## config.mk

```make
export PLATFORM = asap7
export DESIGN_NAME = agc_gain_ctrl
export DESIGN_NICKNAME = d
export VERILOG_FILES = /design/src/rtl/agc_gain_ctrl_pkg.sv /design/src/rtl/agc_power_avg.sv /design/src/rtl/agc_gain_ctrl.sv
export SDC_FILE = /design/constraint.sdc
export NUM_CORES = 1
export LEC_CHECK = 0
export ABC_AREA = 1
export BUFFER_PORTS_ARGS = -buffer_cell BUFx2_ASAP7_75t_R
export CORE_UTILIZATION = 33
export CORNER = TC
export DETAILED_ROUTE_END_ITERATION = 7
export GPL_TIMING_DRIVEN = 0
export PLACE_DENSITY = 0.55
export SLEW_MARGIN = 20
export SYNTH_ARGS = -nofsm -noshare
export SYNTH_HDL_FRONTEND = slang
export SYNTH_SLANG_ARGS = --single-unit
```

## constraint.sdc

```tcl
# times in ps, capacitances in fF
create_clock -name clk -period 327 [get_ports clk]
set_clock_uncertainty 20 [all_clocks]
set_input_delay 32.7 -clock clk [delete_from_list [all_inputs] [get_ports clk]]
set_output_delay 32.7 -clock clk [all_outputs]
set_load 1 [all_outputs]
```

## src/rtl/agc_gain_ctrl_pkg.sv

```systemverilog
// Shared reset level, FSM/decision encodings, default loop window and the saturating gain step.
package agc_gain_ctrl_pkg;

   localparam logic RST_VAL = 1'b0;
   localparam int unsigned DEF_TARGET = 1024;
   localparam int unsigned DEF_HYST = 64;

   typedef enum logic [1:0] {
      ST_ACCUM   = 2'd0,
      ST_COMPARE = 2'd1,
      ST_UPDATE  = 2'd2
   } agc_state_e;

   typedef enum logic [1:0] {
      DEC_HOLD = 2'd0,
      DEC_UP   = 2'd1,
      DEC_DOWN = 2'd2
   } agc_dec_e;

   // Done in 9 bits so a step past 0 or 255 clamps instead of wrapping.
   function automatic logic [8:0] step_gain9(input logic [7:0] gain, input agc_dec_e dec,
                                             input logic [8:0] step, input logic [8:0] gmin,
                                             input logic [8:0] gmax);
      logic [8:0] g9;
      logic [8:0] sum;
      logic [8:0] res;
      g9  = {1'b0, gain};
      sum = g9 + step;
      res = g9;
      unique case (dec)
         DEC_UP:   res = (sum > gmax) ? gmax : sum;
         DEC_DOWN: res = (g9 < gmin + step) ? gmin : g9 - step;
         default:  res = g9;
      endcase
      return res;
   endfunction

endpackage

```

## src/rtl/agc_power_avg.sv

```systemverilog
// Block accumulator: sums 2^LOG2_N accepted power samples; done_o flags the edge taking the last one.
// avg_o is the running sum >> LOG2_N (valid as a mean once the block is complete); clr_i wins over valid_i.
module agc_power_avg
   import agc_gain_ctrl_pkg::*;
#(
   parameter int unsigned LOG2_N = 4
) (
   input  logic        clk,
   input  logic        rst,
   input  logic [15:0] power_i,
   input  logic        valid_i,
   input  logic        clr_i,
   output logic        done_o,
   output logic [15:0] avg_o
);

   localparam int unsigned AW = 16 + LOG2_N;

   logic [AW-1:0]     acc_q, acc_d;
   logic [LOG2_N-1:0] cnt_q, cnt_d;

   always_comb begin
      acc_d = acc_q;
      cnt_d = cnt_q;
      if (clr_i) begin
         acc_d = '0;
         cnt_d = '0;
      end else if (valid_i) begin
         acc_d = acc_q + AW'(power_i);
         cnt_d = cnt_q + LOG2_N'(1);
      end
   end

   always_ff @(posedge clk) begin
      if (rst == RST_VAL) begin
         acc_q <= '0;
         cnt_q <= '0;
      end else begin
         acc_q <= acc_d;
         cnt_q <= cnt_d;
      end
   end

   assign done_o = valid_i && !clr_i && (cnt_q == '1);
   assign avg_o  = acc_q[AW-1:LOG2_N];

endmodule

```

## src/rtl/agc_gain_ctrl.sv

```systemverilog
// AGC loop stage: averages 2^LOG2_N power samples, steps the gain word; gain_o/gain_valid_o 2 edges after last sample.
// Samples offered while ready_o=0 (COMPARE/UPDATE) are dropped. Lock detector built only with AGC_LOCK_DET_EN.
module agc_gain_ctrl
   import agc_gain_ctrl_pkg::*;
#(
   parameter int unsigned LOG2_N    = 4,
   parameter int unsigned TARGET    = DEF_TARGET,
   parameter int unsigned HYST      = DEF_HYST,
   parameter int unsigned GAIN_INIT = 64,
   parameter int unsigned GAIN_STEP = 1,
   parameter int unsigned GAIN_MIN  = 0,
   parameter int unsigned GAIN_MAX  = 255,
   parameter int unsigned LOCK_CNT  = 4
) (
   input  logic        clk,
   input  logic        rst,
   input  logic [15:0] power_i,
   input  logic        valid_i,
   output logic        ready_o,
   output logic [15:0] avg_o,
   output logic [7:0]  gain_o,
   output logic        gain_valid_o
`ifdef AGC_LOCK_DET_EN
   ,
   output logic        lock_o
`endif
);

   localparam logic [16:0] HI_TH      = 17'(TARGET + HYST);
   localparam logic [16:0] LO_TH      = 17'(TARGET - HYST);
   localparam logic [8:0]  STEP9      = 9'(GAIN_STEP);
   localparam logic [8:0]  MIN9       = 9'(GAIN_MIN);
   localparam logic [8:0]  MAX9       = 9'(GAIN_MAX);
   localparam logic [7:0]  GAIN_INIT8 = 8'(GAIN_INIT);

   agc_state_e  state_q, state_d;
   logic        ready_q, ready_d;
   logic [15:0] avg_q, avg_d;
   logic [7:0]  gain_q, gain_d;
   logic        gain_vld_q, gain_vld_d;

   logic        blk_done;
   logic [15:0] blk_avg;
   agc_dec_e    dec;
   logic [8:0]  gain9;
   logic        gain9_msb_unused;

   agc_power_avg #(.LOG2_N(LOG2_N)) u_power_avg (
      .clk     (clk),
      .rst     (rst),
      .power_i (power_i),
      .valid_i (valid_i && ready_q),
      .clr_i   (state_q == ST_UPDATE),
      .done_o  (blk_done),
      .avg_o   (blk_avg)
   );

   // Window bounds are inclusive: only strictly outside TARGET+-HYST steps the gain.
   always_comb begin
      dec = DEC_HOLD;
      if ({1'b0, avg_q} > HI_TH)
         dec = DEC_DOWN;
      else if ({1'b0, avg_q} < LO_TH)
         dec = DEC_UP;
   end

   assign gain9            = step_gain9(gain_q, dec, STEP9, MIN9, MAX9);
   assign gain9_msb_unused = gain9[8];

`ifdef AGC_LOCK_DET_EN
   localparam int unsigned LCW = $clog2(LOCK_CNT + 1);
   logic [LCW-1:0] lock_cnt_q, lock_cnt_d;
   logic           lock_q, lock_d;
`endif

   always_comb begin
      state_d    = state_q;
      ready_d    = ready_q;
      avg_d      = avg_q;
      gain_d     = gain_q;
      gain_vld_d = 1'b0;
`ifdef AGC_LOCK_DET_EN
      lock_cnt_d = lock_cnt_q;
      lock_d     = lock_q;
`endif
      unique case (state_q)
         ST_ACCUM: begin
            if (blk_done) begin
               state_d = ST_COMPARE;
               ready_d = 1'b0;
            end
         end
         ST_COMPARE: begin
            avg_d   = blk_avg;
            state_d = ST_UPDATE;
         end
         ST_UPDATE: begin
            gain_d     = gain9[7:0];
            gain_vld_d = 1'b1;
            state_d    = ST_ACCUM;
            ready_d    = 1'b1;
`ifdef AGC_LOCK_DET_EN
            // A clamped step is still an out-of-window decision and clears the count.
            if (dec != DEC_HOLD)
               lock_cnt_d = '0;
            else if (lock_cnt_q != LCW'(LOCK_CNT))
               lock_cnt_d = lock_cnt_q + LCW'(1);
            lock_d = (lock_cnt_d == LCW'(LOCK_CNT));
`endif
         end
         default: begin
            state_d = ST_ACCUM;
            ready_d = 1'b1;
         end
      endcase
   end

   always_ff @(posedge clk) begin
      if (rst == RST_VAL) begin
         state_q    <= ST_ACCUM;
         ready_q    <= 1'b1;
         avg_q      <= '0;
         gain_q     <= GAIN_INIT8;
         gain_vld_q <= 1'b0;
`ifdef AGC_LOCK_DET_EN
         lock_cnt_q <= '0;
         lock_q     <= 1'b0;
`endif
      end else begin
         state_q    <= state_d;
         ready_q    <= ready_d;
         avg_q      <= avg_d;
         gain_q     <= gain_d;
         gain_vld_q <= gain_vld_d;
`ifdef AGC_LOCK_DET_EN
         lock_cnt_q <= lock_cnt_d;
         lock_q     <= lock_d;
`endif
      end
   end

   assign ready_o      = ready_q;
   assign avg_o        = avg_q;
   assign gain_o       = gain_q;
   assign gain_valid_o = gain_vld_q;
`ifdef AGC_LOCK_DET_EN
   assign lock_o       = lock_q;
`endif

endmodule

```

==> results of run 1 <==
==> worst max-delay path: stages, from the launching register on <==
cell and delay (ps):
DFFHQNx2 80, NAND2x2 25, NOR2x2 17, NAND2x2 17, NOR2x2 18, NAND2x2 18, NOR2x2 22, NAND2x2 22
AND3x1 31, NOR2x1 13, AOI21x1 13
==> final cells by class <==
class	count	area (µm²)	area share, %
repair buffers	51	3.791	6.000
multi-input cells	324	35.56	56.29
plain buffers	11	0.8311	1.315
flip-flops and latches	52	15.19	24.05
clock buffers	8	0.7727	1.223
inverters	95	4.287	6.785
well taps	94	2.741	4.339
==> final timing paths <==
| path | start | endpoint | cells after the start |
|---|---|---|---|
| worst max-delay path | gain_o[1] | gain_o[5] | 10 |
| worst min register to register | state_q[0] | state_q[0] | 1 |
| worst max register to register | gain_o[1] | gain_o[5] | 10 |
| worst min-delay path | power_i[0] | u_power_avg.acc_q[0] | 4 |
==> routing by layer <==
layer | part of all wire [%] | wire [µm] | vias up
M7 | 0 | 0 | -
M1 | - | - | 1638
M3 | 51 | 561 | 109
M2 | 42 | 463 | 2125
M6 | 0 | 0 | 0
M4 | 4.3 | 48 | 31
M5 | 2.8 | 31 | 0
==> timing repair <==
action | 4_1_cts | 5_1_grt
endpoints found under the hold margin | 2 | 0
hold buffers | 2 | 0
setup endpoints to repair | 5 | 5
setup buffers | 2 | 3
pin swaps | 1 | 0
resized for setup | 0 | 2
==> through the flow <==
stage               util (%)  TNS (ps)
floorplan                  -         0
global placement       37.57    -42.34
detailed placement     37.57    -46.07
CTS                    38.24         0
global route           38.41         0
finish                 38.41         0
==> sequential cells by signal, indices dropped and copies added (netlist names) <==
name	cells
gain_valid_o	1
u_power_avg.acc_q	20
gain_o	8
state_q	2
u_power_avg.cnt_q	4
avg_o	16
ready_o	1
==> kinds of logic (layout without fill, tap and decap cells) <==
group / after synthesis / after routing / share of synthesized area [%]
adders and majority gates: 4 / 4 / 1.070
xor gates and xnor gates: 35 / 35 / 10.08
AOI/OAI and AO/OA: 137 / 137 / 27.18
and+or+nand+nor: 148 / 148 / 25.35
buffers and inverters: 106 / 165 / 9.164
DFF: 52 / 52 / 27.15
==> layout by cell type (no fill, tap or decap), types with 2 or more instances in the layout <==
cell type / count
BUFx2: 57
DFFHQNx1: 50
AOI22x1: 3
AND2x4: 2
NAND2x2: 8
NOR2x1: 40
NAND2x1: 58
AO21x1: 24
DFFHQNx2: 2
NAND3x1: 3
XNOR2x2: 10
XOR2x2: 24
AND3x1: 12
BUFx3: 7
OAI21x1: 26
MAJx2: 3
AND2x2: 14
INVx2: 5
AND4x1: 2
NOR2x2: 6
OA21x2: 19
INVx3: 2
OA211x2: 19
AOI21x1: 44
BUFx4: 5
INVx1: 88
==> power breakdown <==
part           switching [mW]  internal, mW  total [mW]
logic                  0.0813        0.0661       0.147
clock network          0.0626        0.0395       0.102
registers             0.00796         0.197       0.205
total                   0.152         0.303       0.455
==> results.json, run 1 <==
{
  "ys_ff_latch": 52,
  "num_vias": 3903,
  "drt-pass1-iter-count": 4,
  "dp_slack_ps": -20.41,
  "powerDensity_mw_per_mm2": 7196,
  "insertion_delay_ps": 62,
  "slew_violations": 0,
  "grt_pass1_vias": 3851,
  "post-synth-top-count-cell": "INVx1",
  "ir_drop_uv": 1727,
  "drive_gt1_share_pct": 34.20,
  "route.detailed.drc": 0,
  "num-fill-cells": 874,
  "synth_area_leaders": "DFFHQNx1, AOI21x1, NAND2x1",
  "mappedNetlistNets": 502,
  "rows": 47,
  "seq_area_frac_synth_pct": 27.15,
  "antenna_cells": 0,
  "yosysWarnings": 1,
  "hold_viol": 0,
  "drt_iter0_drc": 103,
  "critPathCaptureType": "flop",
  "rsz0062_at_grt": "false",
  "grt_use_m4_pct": 1.705,
  "syn_area_per_cell_um2": 0.1159,
  "die_area_um2": 225.2,
  "grt_pass1_wl_mm": 1.804,
  "routedWlPerCell_um": 1.742,
  "cts_buffers": 5,
  "grt_overflow": 0,
  "dp_hpwl_um": 902.4,
  "synth_top_area_share_pct": 27.15,
  "fin_crit_ps": 311.5,
  "path_max_fanout": 5,
  "core_um2": 164.5,
  "place_area_um2": 61.79,
  "hold_ws_ps": 2.443,
  "fin_cells": 635,
  "rrSetupSlack_ps": 16,
  "antenna_left": 0,
  "p_leak_nw": 58.02,
  "clockBufferDepth": 2,
  "clkTransAtPathRegs_ps": 29,
  "finalSetupViolCount": 0,
  "syn_area_um2": 55.84,
  "ys_async_sr_fraction_pct": 0,
  "crit_type": "reg2reg",
  "cts_tree": "done",
  "num_io_pins": 45,
  "grt_max_degree": 15,
  "die_height_um": 15.01,
  "die_x_um": 15.01,
  "io_buffers": 44,
  "place.gp.congestion": 0.5197,
  "synth.top_cells.by_count": "INVx1, NAND2x1, DFFHQNx1",
  "ys_types": 31,
  "top_usage_layer": "M2",
  "fin_crit_sh_pct": 95.26,
  "start_util_pct": 33.95,
  "total_power_mw": 0.4546,
  "htreeDepth": 2,
  "tightest_slew_ps": 97.24,
  "cts_sinks": 52,
  "num-nets-final": 560,
  "track_usage_pct": 6.191,
  "synthCells": 482,
  "timing.fmax_mhz": 3210,
  "fin_area_um2": 63.18,
  "max_cap_viol_count": 0,
  "hp-class": "in2reg",
  "use_m3_pct": 12.87,
  "cp.arrival_ps": 339,
  "root_buffer": "BUFx4",
  "startpoint_type": "flop",
  "postLayoutSetupSlackWorst_ps": 15.51,
  "routed_wirelength_mm": 1.106,
  "maxSlewHeadroom_pct": 69.61,
  "avgViaCountPerCell": 6.146,
  "use_m2_pct": 13.73,
  "area_growth_pct": 13.13,
  "placed_cells": 620,
  "status": "finished clean",
  "yosysTopAreaCell": "DFFHQNx1",
  "required_ps": 354,
  "synth_top_flop_cell": "DFFHQNx1"
}
Power figures use the tool's default switching activity.
==> inputs of run 2 (changes only) <==
--- a/config.mk
+++ b/config.mk
@@ -7,11 +7,12 @@
 export LEC_CHECK = 0
 export ABC_AREA = 1
 export BUFFER_PORTS_ARGS = -buffer_cell BUFx2_ASAP7_75t_R
-export CORE_UTILIZATION = 33
+export CORE_ASPECT_RATIO = 0.75
+export CORE_UTILIZATION = 30
 export CORNER = TC
 export DETAILED_ROUTE_END_ITERATION = 7
 export GPL_TIMING_DRIVEN = 0
-export PLACE_DENSITY = 0.55
+export PLACE_DENSITY = 0.51
 export SLEW_MARGIN = 20
 export SYNTH_ARGS = -nofsm -noshare
 export SYNTH_HDL_FRONTEND = slang
==> run 2 against run 1 <==
Effect of this change: count of clock-buffer cells in the layout fell by 1; flip-flop and latch count unchanged; critical path type unchanged; core utilization down 3.7 points; non-clock buffer count is 1 higher; maximum frequency decreased by 3.2%; final cell count shrank 1.1%.
==> results.json, run 2 (synthesis gave the netlist of run 1 again) <==
{
  "status": "finished clean",
  "layout_commonest_cell": "INVx1",
  "num_vias": 3950,
  "dp_slack_ps": -22.40,
  "fin_crit_sh_pct": 98.36,
  "avgViaCountPerCell": 6.290,
  "hold_end": "u_power_avg.acc_q[0]",
  "top_register": "u_power_avg.acc_q",
  "crit_chain": "NOR2x1 -> FAx1 -> INVx1 -> NAND3x1 -> AOI21x1 -> AOI21x1 -> OAI21x1 -> XOR2x2 -> OA21x2",
  "wl_m4_um": 64,
  "holdPathStages": 4,
  "route.m3.wl_um": 520,
  "track_usage_pct": 5.813,
  "insertion_delay_ps": 61,
  "fin_crit_ps": 321.7,
  "p_leak_nw": 58.58,
  "antenna_left": 0,
  "root_buffer": "BUFx4",
  "startpoint_type": "flop",
  "route.detailed.drc": 0,
  "hold_ws_ps": 2.263,
  "start_util_pct": 30.61,
  "finalSetupViolCount": 0,
  "cpLargestDelayFamily": "compound AO/OA/AOI/OAI gates",
  "antenna_cells": 0,
  "core_um2": 182.4,
  "cts_tree": "done",
  "cts_sinks": 52,
  "grt_max_degree": 17,
  "hold_viol": 0,
  "cp_num_buf_inv": 1,
  "clockBufferDepth": 2,
  "grt_overflow": 0,
  "rows": 43,
  "die_x_um": 17.75,
  "timing.fmax_mhz": 3109,
  "reg2reg_depth": 9,
  "timing.critical_path.mode_cell": "AOI21x1",
  "num-nets-final": 561,
  "place.gp.congestion": 0.5354,
  "top_layer_used": "M5",
  "slowest_stage": "DFFHQNx1",
  "required_ps": 358,
  "path_max_fanout": 3,
  "area_growth_pct": 13.45,
  "wl_m2_um": 537,
  "grt_pass1_vias": 3842,
  "powerDensity_mw_per_mm2": 7684,
  "hp-class": "in2reg",
  "rsz0062_at_grt": "true",
  "rrSetupSlack_ps": 5,
  "clkTransAtPathRegs_ps": 31,
  "ir_drop_uv": 2073,
  "drt-pass1-iter-count": 2,
  "htreeDepth": 2,
  "cp.arrival_ps": 352,
  "maxSlewHeadroom_pct": 70.91,
  "dp_hpwl_um": 933.8,
  "routed_wirelength_mm": 1.147,
  "slew_violations": 0,
  "postLayoutSetupSlackWorst_ps": 5.349,
  "layout.cells.most_common_list": "INVx1, NAND2x1, BUFx2",
  "timing.rr.end": "u_power_avg.acc_q[10]",
  "die_area_um2": 245.3,
  "grt_pass1_wl_mm": 1.866,
  "drive_gt1_share_pct": 33.95,
  "cts_buffers": 5,
  "num_io_pins": 45,
  "die_height_um": 13.82,
  "io_buffers": 44,
  "critPathCaptureType": "flop",
  "tightest_slew_ps": 93.07,
  "routedWlPerCell_um": 1.826,
  "hold_start": "power_i[0]",
  "crit_type": "reg2reg",
  "r2r_start": "u_power_avg.acc_q[0]",
  "drt_iter0_drc": 39,
  "max_cap_viol_count": 0,
  "largest_reg_flops": 20,
  "max_stage_delay_ps": 69
}
## run 2: cell count changes in the layout (fill, tap and decap cells not counted)
cell / previous run / this run
BUFx24: 0 / 1
INVx5: 0 / 1
BUFx2: 57 / 56
BUFx4f: 1 / 0
BUFx3: 7 / 8
DFFHQNx1: 50 / 52
DFFHQNx2: 2 / 0
## run 2: per-stage QoR
step                area, µm²  cells  power (mW)  util [%]  setup TNS (ps)
floorplan               55.84    482      0.3407         -               0
global placement        61.56    612      0.3601     33.74          -47.75
detailed placement      61.56    612      0.3605     33.74          -56.69
CTS                     63.00    624      0.4887     34.53               0
global route            63.35    628      0.5039     34.72          -19.08
finish                  63.35    628      0.4868     34.72               0
## run 2: metal layers
layer / up-vias / track usage (%)
M1: 1640 / -
M3: 136 / 10.84
M7: - / 0
M5: 0 / 1.190
M4: 27 / 1.636
M2: 2147 / 14.63
M6: 0 / 0
## run 2: worst max path at each step
| stage | start | endpoint | slack, ps | cells after the start |
|---|---|---|---|---|
| 2_1_floorplan | u_power_avg.acc_q[1] | u_power_avg.acc_q[10] | 3 | 9 |
| 3_3_place_gp | u_power_avg.acc_q[1] | u_power_avg.acc_q[10] | -22 | 9 |
| 3_5_place_dp | u_power_avg.acc_q[1] | u_power_avg.acc_q[10] | -22 | 9 |
| 4_1_cts | u_power_avg.acc_q[0] | u_power_avg.acc_q[10] | 6 | 9 |
| 5_1_grt | u_power_avg.acc_q[0] | u_power_avg.acc_q[10] | -5 | 9 |
| 6_report | u_power_avg.acc_q[0] | u_power_avg.acc_q[10] | 5 | 9 |
## run 2: worst reg2reg max path, stage by stage, from the launching register on
cell and delay, ps:
DFFHQNx1 69, NOR2x1 27, FAx1 38, INVx1 18, NAND3x1 22, AOI21x1 22
AOI21x1 20, OAI21x1 19, XOR2x2 36, OA21x2 20
## run 2: final cells by class
| class | count | area, µm² |
|---|---|---|
| fill | 923 | 119.1 |
| multi-input combinational | 324 | 35.56 |
| buffer | 11 | 0.8311 |
| timing repair buffer | 52 | 3.878 |
| clock buffer | 7 | 1.021 |
| tap | 86 | 2.508 |
| clock inverter | 1 | 0.1021 |
| inverter | 95 | 4.287 |
| sequential | 52 | 15.16 |
## run 2: timing repair
action / CTS / global route
endpoints found under the hold margin: 2 / 0
resized for setup: 0 / 0
endpoints found under the setup margin: 5 / 6
setup buffers: 2 / 4
pin swaps: 1 / 5
hold buffers: 2 / 0
## run 2: where the power goes
part	switching, mW	leakage [nW]	internal (mW)
combinational	0.0831	45.6	0.0677
clock	0.0675	1.51	0.0633
sequential	0.00808	11.5	0.197
total	0.159	58.6	0.328
==> inputs of run 3 (changes only) <==
--- a/config.mk
+++ b/config.mk
@@ -16,4 +16,6 @@
 export SLEW_MARGIN = 20
 export SYNTH_ARGS = -nofsm -noshare
 export SYNTH_HDL_FRONTEND = slang
+export SYNTH_HIERARCHICAL = 1
+export SYNTH_MINIMUM_KEEP_SIZE = 0
 export SYNTH_SLANG_ARGS = --single-unit
==> run 3 against run 2 <==
Effect of this change: maximum frequency decreased by 0.14%; critical path type unchanged; largest power group unchanged; total power up 2.6%; routed wire length grew 2.4%; core utilization rose by 0.47 points; die area grew 4.6%.
==> results.json, run 3 <==
{
  "status": "finished clean",
  "crit_type": "reg2reg",
  "place.gp.congestion": 0.5478,
  "powerDensity_mw_per_mm2": 7426,
  "drt-pass1-iter-count": 3,
  "grt_max_degree": 17,
  "num_io_pins": 45,
  "maxSlewHeadroom_pct": 68.01,
  "final_core_util_pct": 35.20,
  "clkTransAtPathRegs_ps": 31,
  "synth.top_cells.by_count": "INVx1, NAND2x1, DFFHQNx1",
  "rows": 44,
  "dp_hpwl_um": 950.6,
  "antenna_cells": 0,
  "area_growth_pct": 14.43,
  "finalSetupViolCount": 0,
  "timing.fmax_mhz": 3105,
  "yosysTopAreaCell": "DFFHQNx1",
  "cts_sinks": 52,
  "cts_buffers": 5,
  "ys_types": 33,
  "drt_iter0_drc": 86,
  "mappedNetlistNets": 530,
  "clockBufferDepth": 2,
  "seq_area_frac_synth_pct": 25.79,
  "grt_pass1_wl_mm": 1.882,
  "tightest_slew_ps": 102.4,
  "path_max_fanout": 4,
  "synthCells": 510,
  "layout_commonest_cell": "INVx1",
  "ys_async_sr_fraction_pct": 0,
  "rsz0062_at_grt": "true",
  "route.detailed.drc": 0,
  "die_x_um": 18.17,
  "routed_wirelength_mm": 1.175,
  "top_register": "u_power_avg/acc_q",
  "synth_top_flop_cell": "DFFHQNx1",
  "fin_crit_sh_pct": 98.50,
  "hold_ws_ps": 7.112,
  "max_cap_viol_count": 0,
  "place_area_um2": 64.57,
  "grt_overflow": 0,
  "core_um2": 191.2,
  "synth_area_leaders": "DFFHQNx1, NAND2x1, AOI21x1",
  "drive_gt1_share_pct": 39.69,
  "fin_area_um2": 67.29,
  "grt_pass1_vias": 3888,
  "slew_violations": 0,
  "critPathCaptureType": "flop",
  "synth_top_area_share_pct": 25.79,
  "p_leak_nw": 64.29,
  "required_ps": 369,
  "die_height_um": 14.12,
  "hp-class": "in2reg",
  "yosysWarnings": 33,
  "start_util_pct": 30.76,
  "total_power_mw": 0.4997,
  "num_vias": 4053,
  "largest_reg_flops": 20,
  "fin_crit_ps": 322.1,
  "cts_tree": "done",
  "insertion_delay_ps": 62,
  "track_usage_pct": 5.859,
  "antenna_left": 0,
  "post-synth-top-count-cell": "INVx1",
  "htreeDepth": 2,
  "cp.arrival_ps": 364,
  "io_buffers": 44,
  "routedWlPerCell_um": 1.767,
  "ys_ff_latch": 52,
  "root_buffer": "BUFx4",
  "syn_area_per_cell_um2": 0.1153,
  "hold_viol": 0,
  "num-nets-final": 596,
  "startpoint_type": "flop",
  "ir_drop_uv": 2066,
  "fin_cells": 665,
  "placed_cells": 642,
  "die_area_um2": 256.6,
  "syn_area_um2": 58.80,
  "avgViaCountPerCell": 6.095,
  "layout.cells.most_common_list": "INVx1, BUFx2, NAND2x1"
}
run 3: worst paths after layout:
check                             from                    end  slack [ps]  cells past startpoint
hold / removal              power_i[0]   u_power_avg/acc_q[0]           7                      4
setup / recovery  u_power_avg/acc_q[0]  u_power_avg/acc_q[18]           5                     13
hold reg to reg             state_q[0]           gain_valid_o          42                      1
setup reg to reg  u_power_avg/acc_q[0]  u_power_avg/acc_q[18]           5                     13
run 3: cells by family after synthesis:
kind of cell / count (synthesis) / share of synthesized area [%]
fa+ha+maj: 2 / 0.5703
buf+inv: 118 / 10.86
compound gates: 140 / 26.63
flops: 52 / 25.79
xor+xnor: 37 / 10.12
simple gates: 161 / 26.04
run 3: critical path, cell delays in order, from the launching register on:
cell and delay, ps:
DFFHQNx1 62, INVx2 13, NAND2x1 15, INVx1 14, FAx1 30, INVx1 17
NAND2x1 14, OAI21x1 21, NAND2x2 19, AOI21x1 18, OAI21x1 31, OAI21x1 21
NAND2x2 17, NOR2x2 10
run 3: timing repair:
item / 4_1_cts / 5_1_grt
endpoints found under the hold margin: 6 / 0
hold buffers: 4 / 0
endpoints found under the setup margin: 4 / 15
setup buffers: 4 / 7
pin swaps: 5 / 8
gates cloned: 0 / 0
resized for setup: 1 / 4
run 3: final cells by class:
| cell class | count | area (µm²) |
|---|---|---|
| plain buffers | 28 | 2.202 |
| clock inverters | 1 | 0.07290 |
| fillers | 970 | 123.9 |
| repair buffers | 59 | 4.461 |
| well taps | 88 | 2.566 |
| inverters | 90 | 4.214 |
| multi-input cells | 340 | 37.44 |
| clock buffers | 7 | 1.152 |
| flip-flops and latches | 52 | 15.18 |
run 3: metal layers:
layer / global-route usage [%] / vias to the layer above / wire length [µm]
M6: 0 / 0 / 0
M1: - / 1727 / -
M4: 1.390 / 38 / 55
M2: 14.73 / 2175 / 563
M3: 10.61 / 113 / 513
M5: 1.892 / 0 / 42
M7: 0 / - / 0
run 3: power by group:
part	total, mW	switching, mW	leakage (nW)	internal [mW]
logic	0.154	0.0813	51.0	0.0722
clock network	0.140	0.0678	1.70	0.0723
registers	0.206	0.00859	11.6	0.197
run 3: metrics by stage:
step	setup slack, ps	TNS, ps
final	4.906	0
after global routing	-13.57	-29.68
after CTS	0.3874	0
after detailed placement	-11.15	-16.29
after global placement	-8.923	-8.923
after floorplan	10.31	0
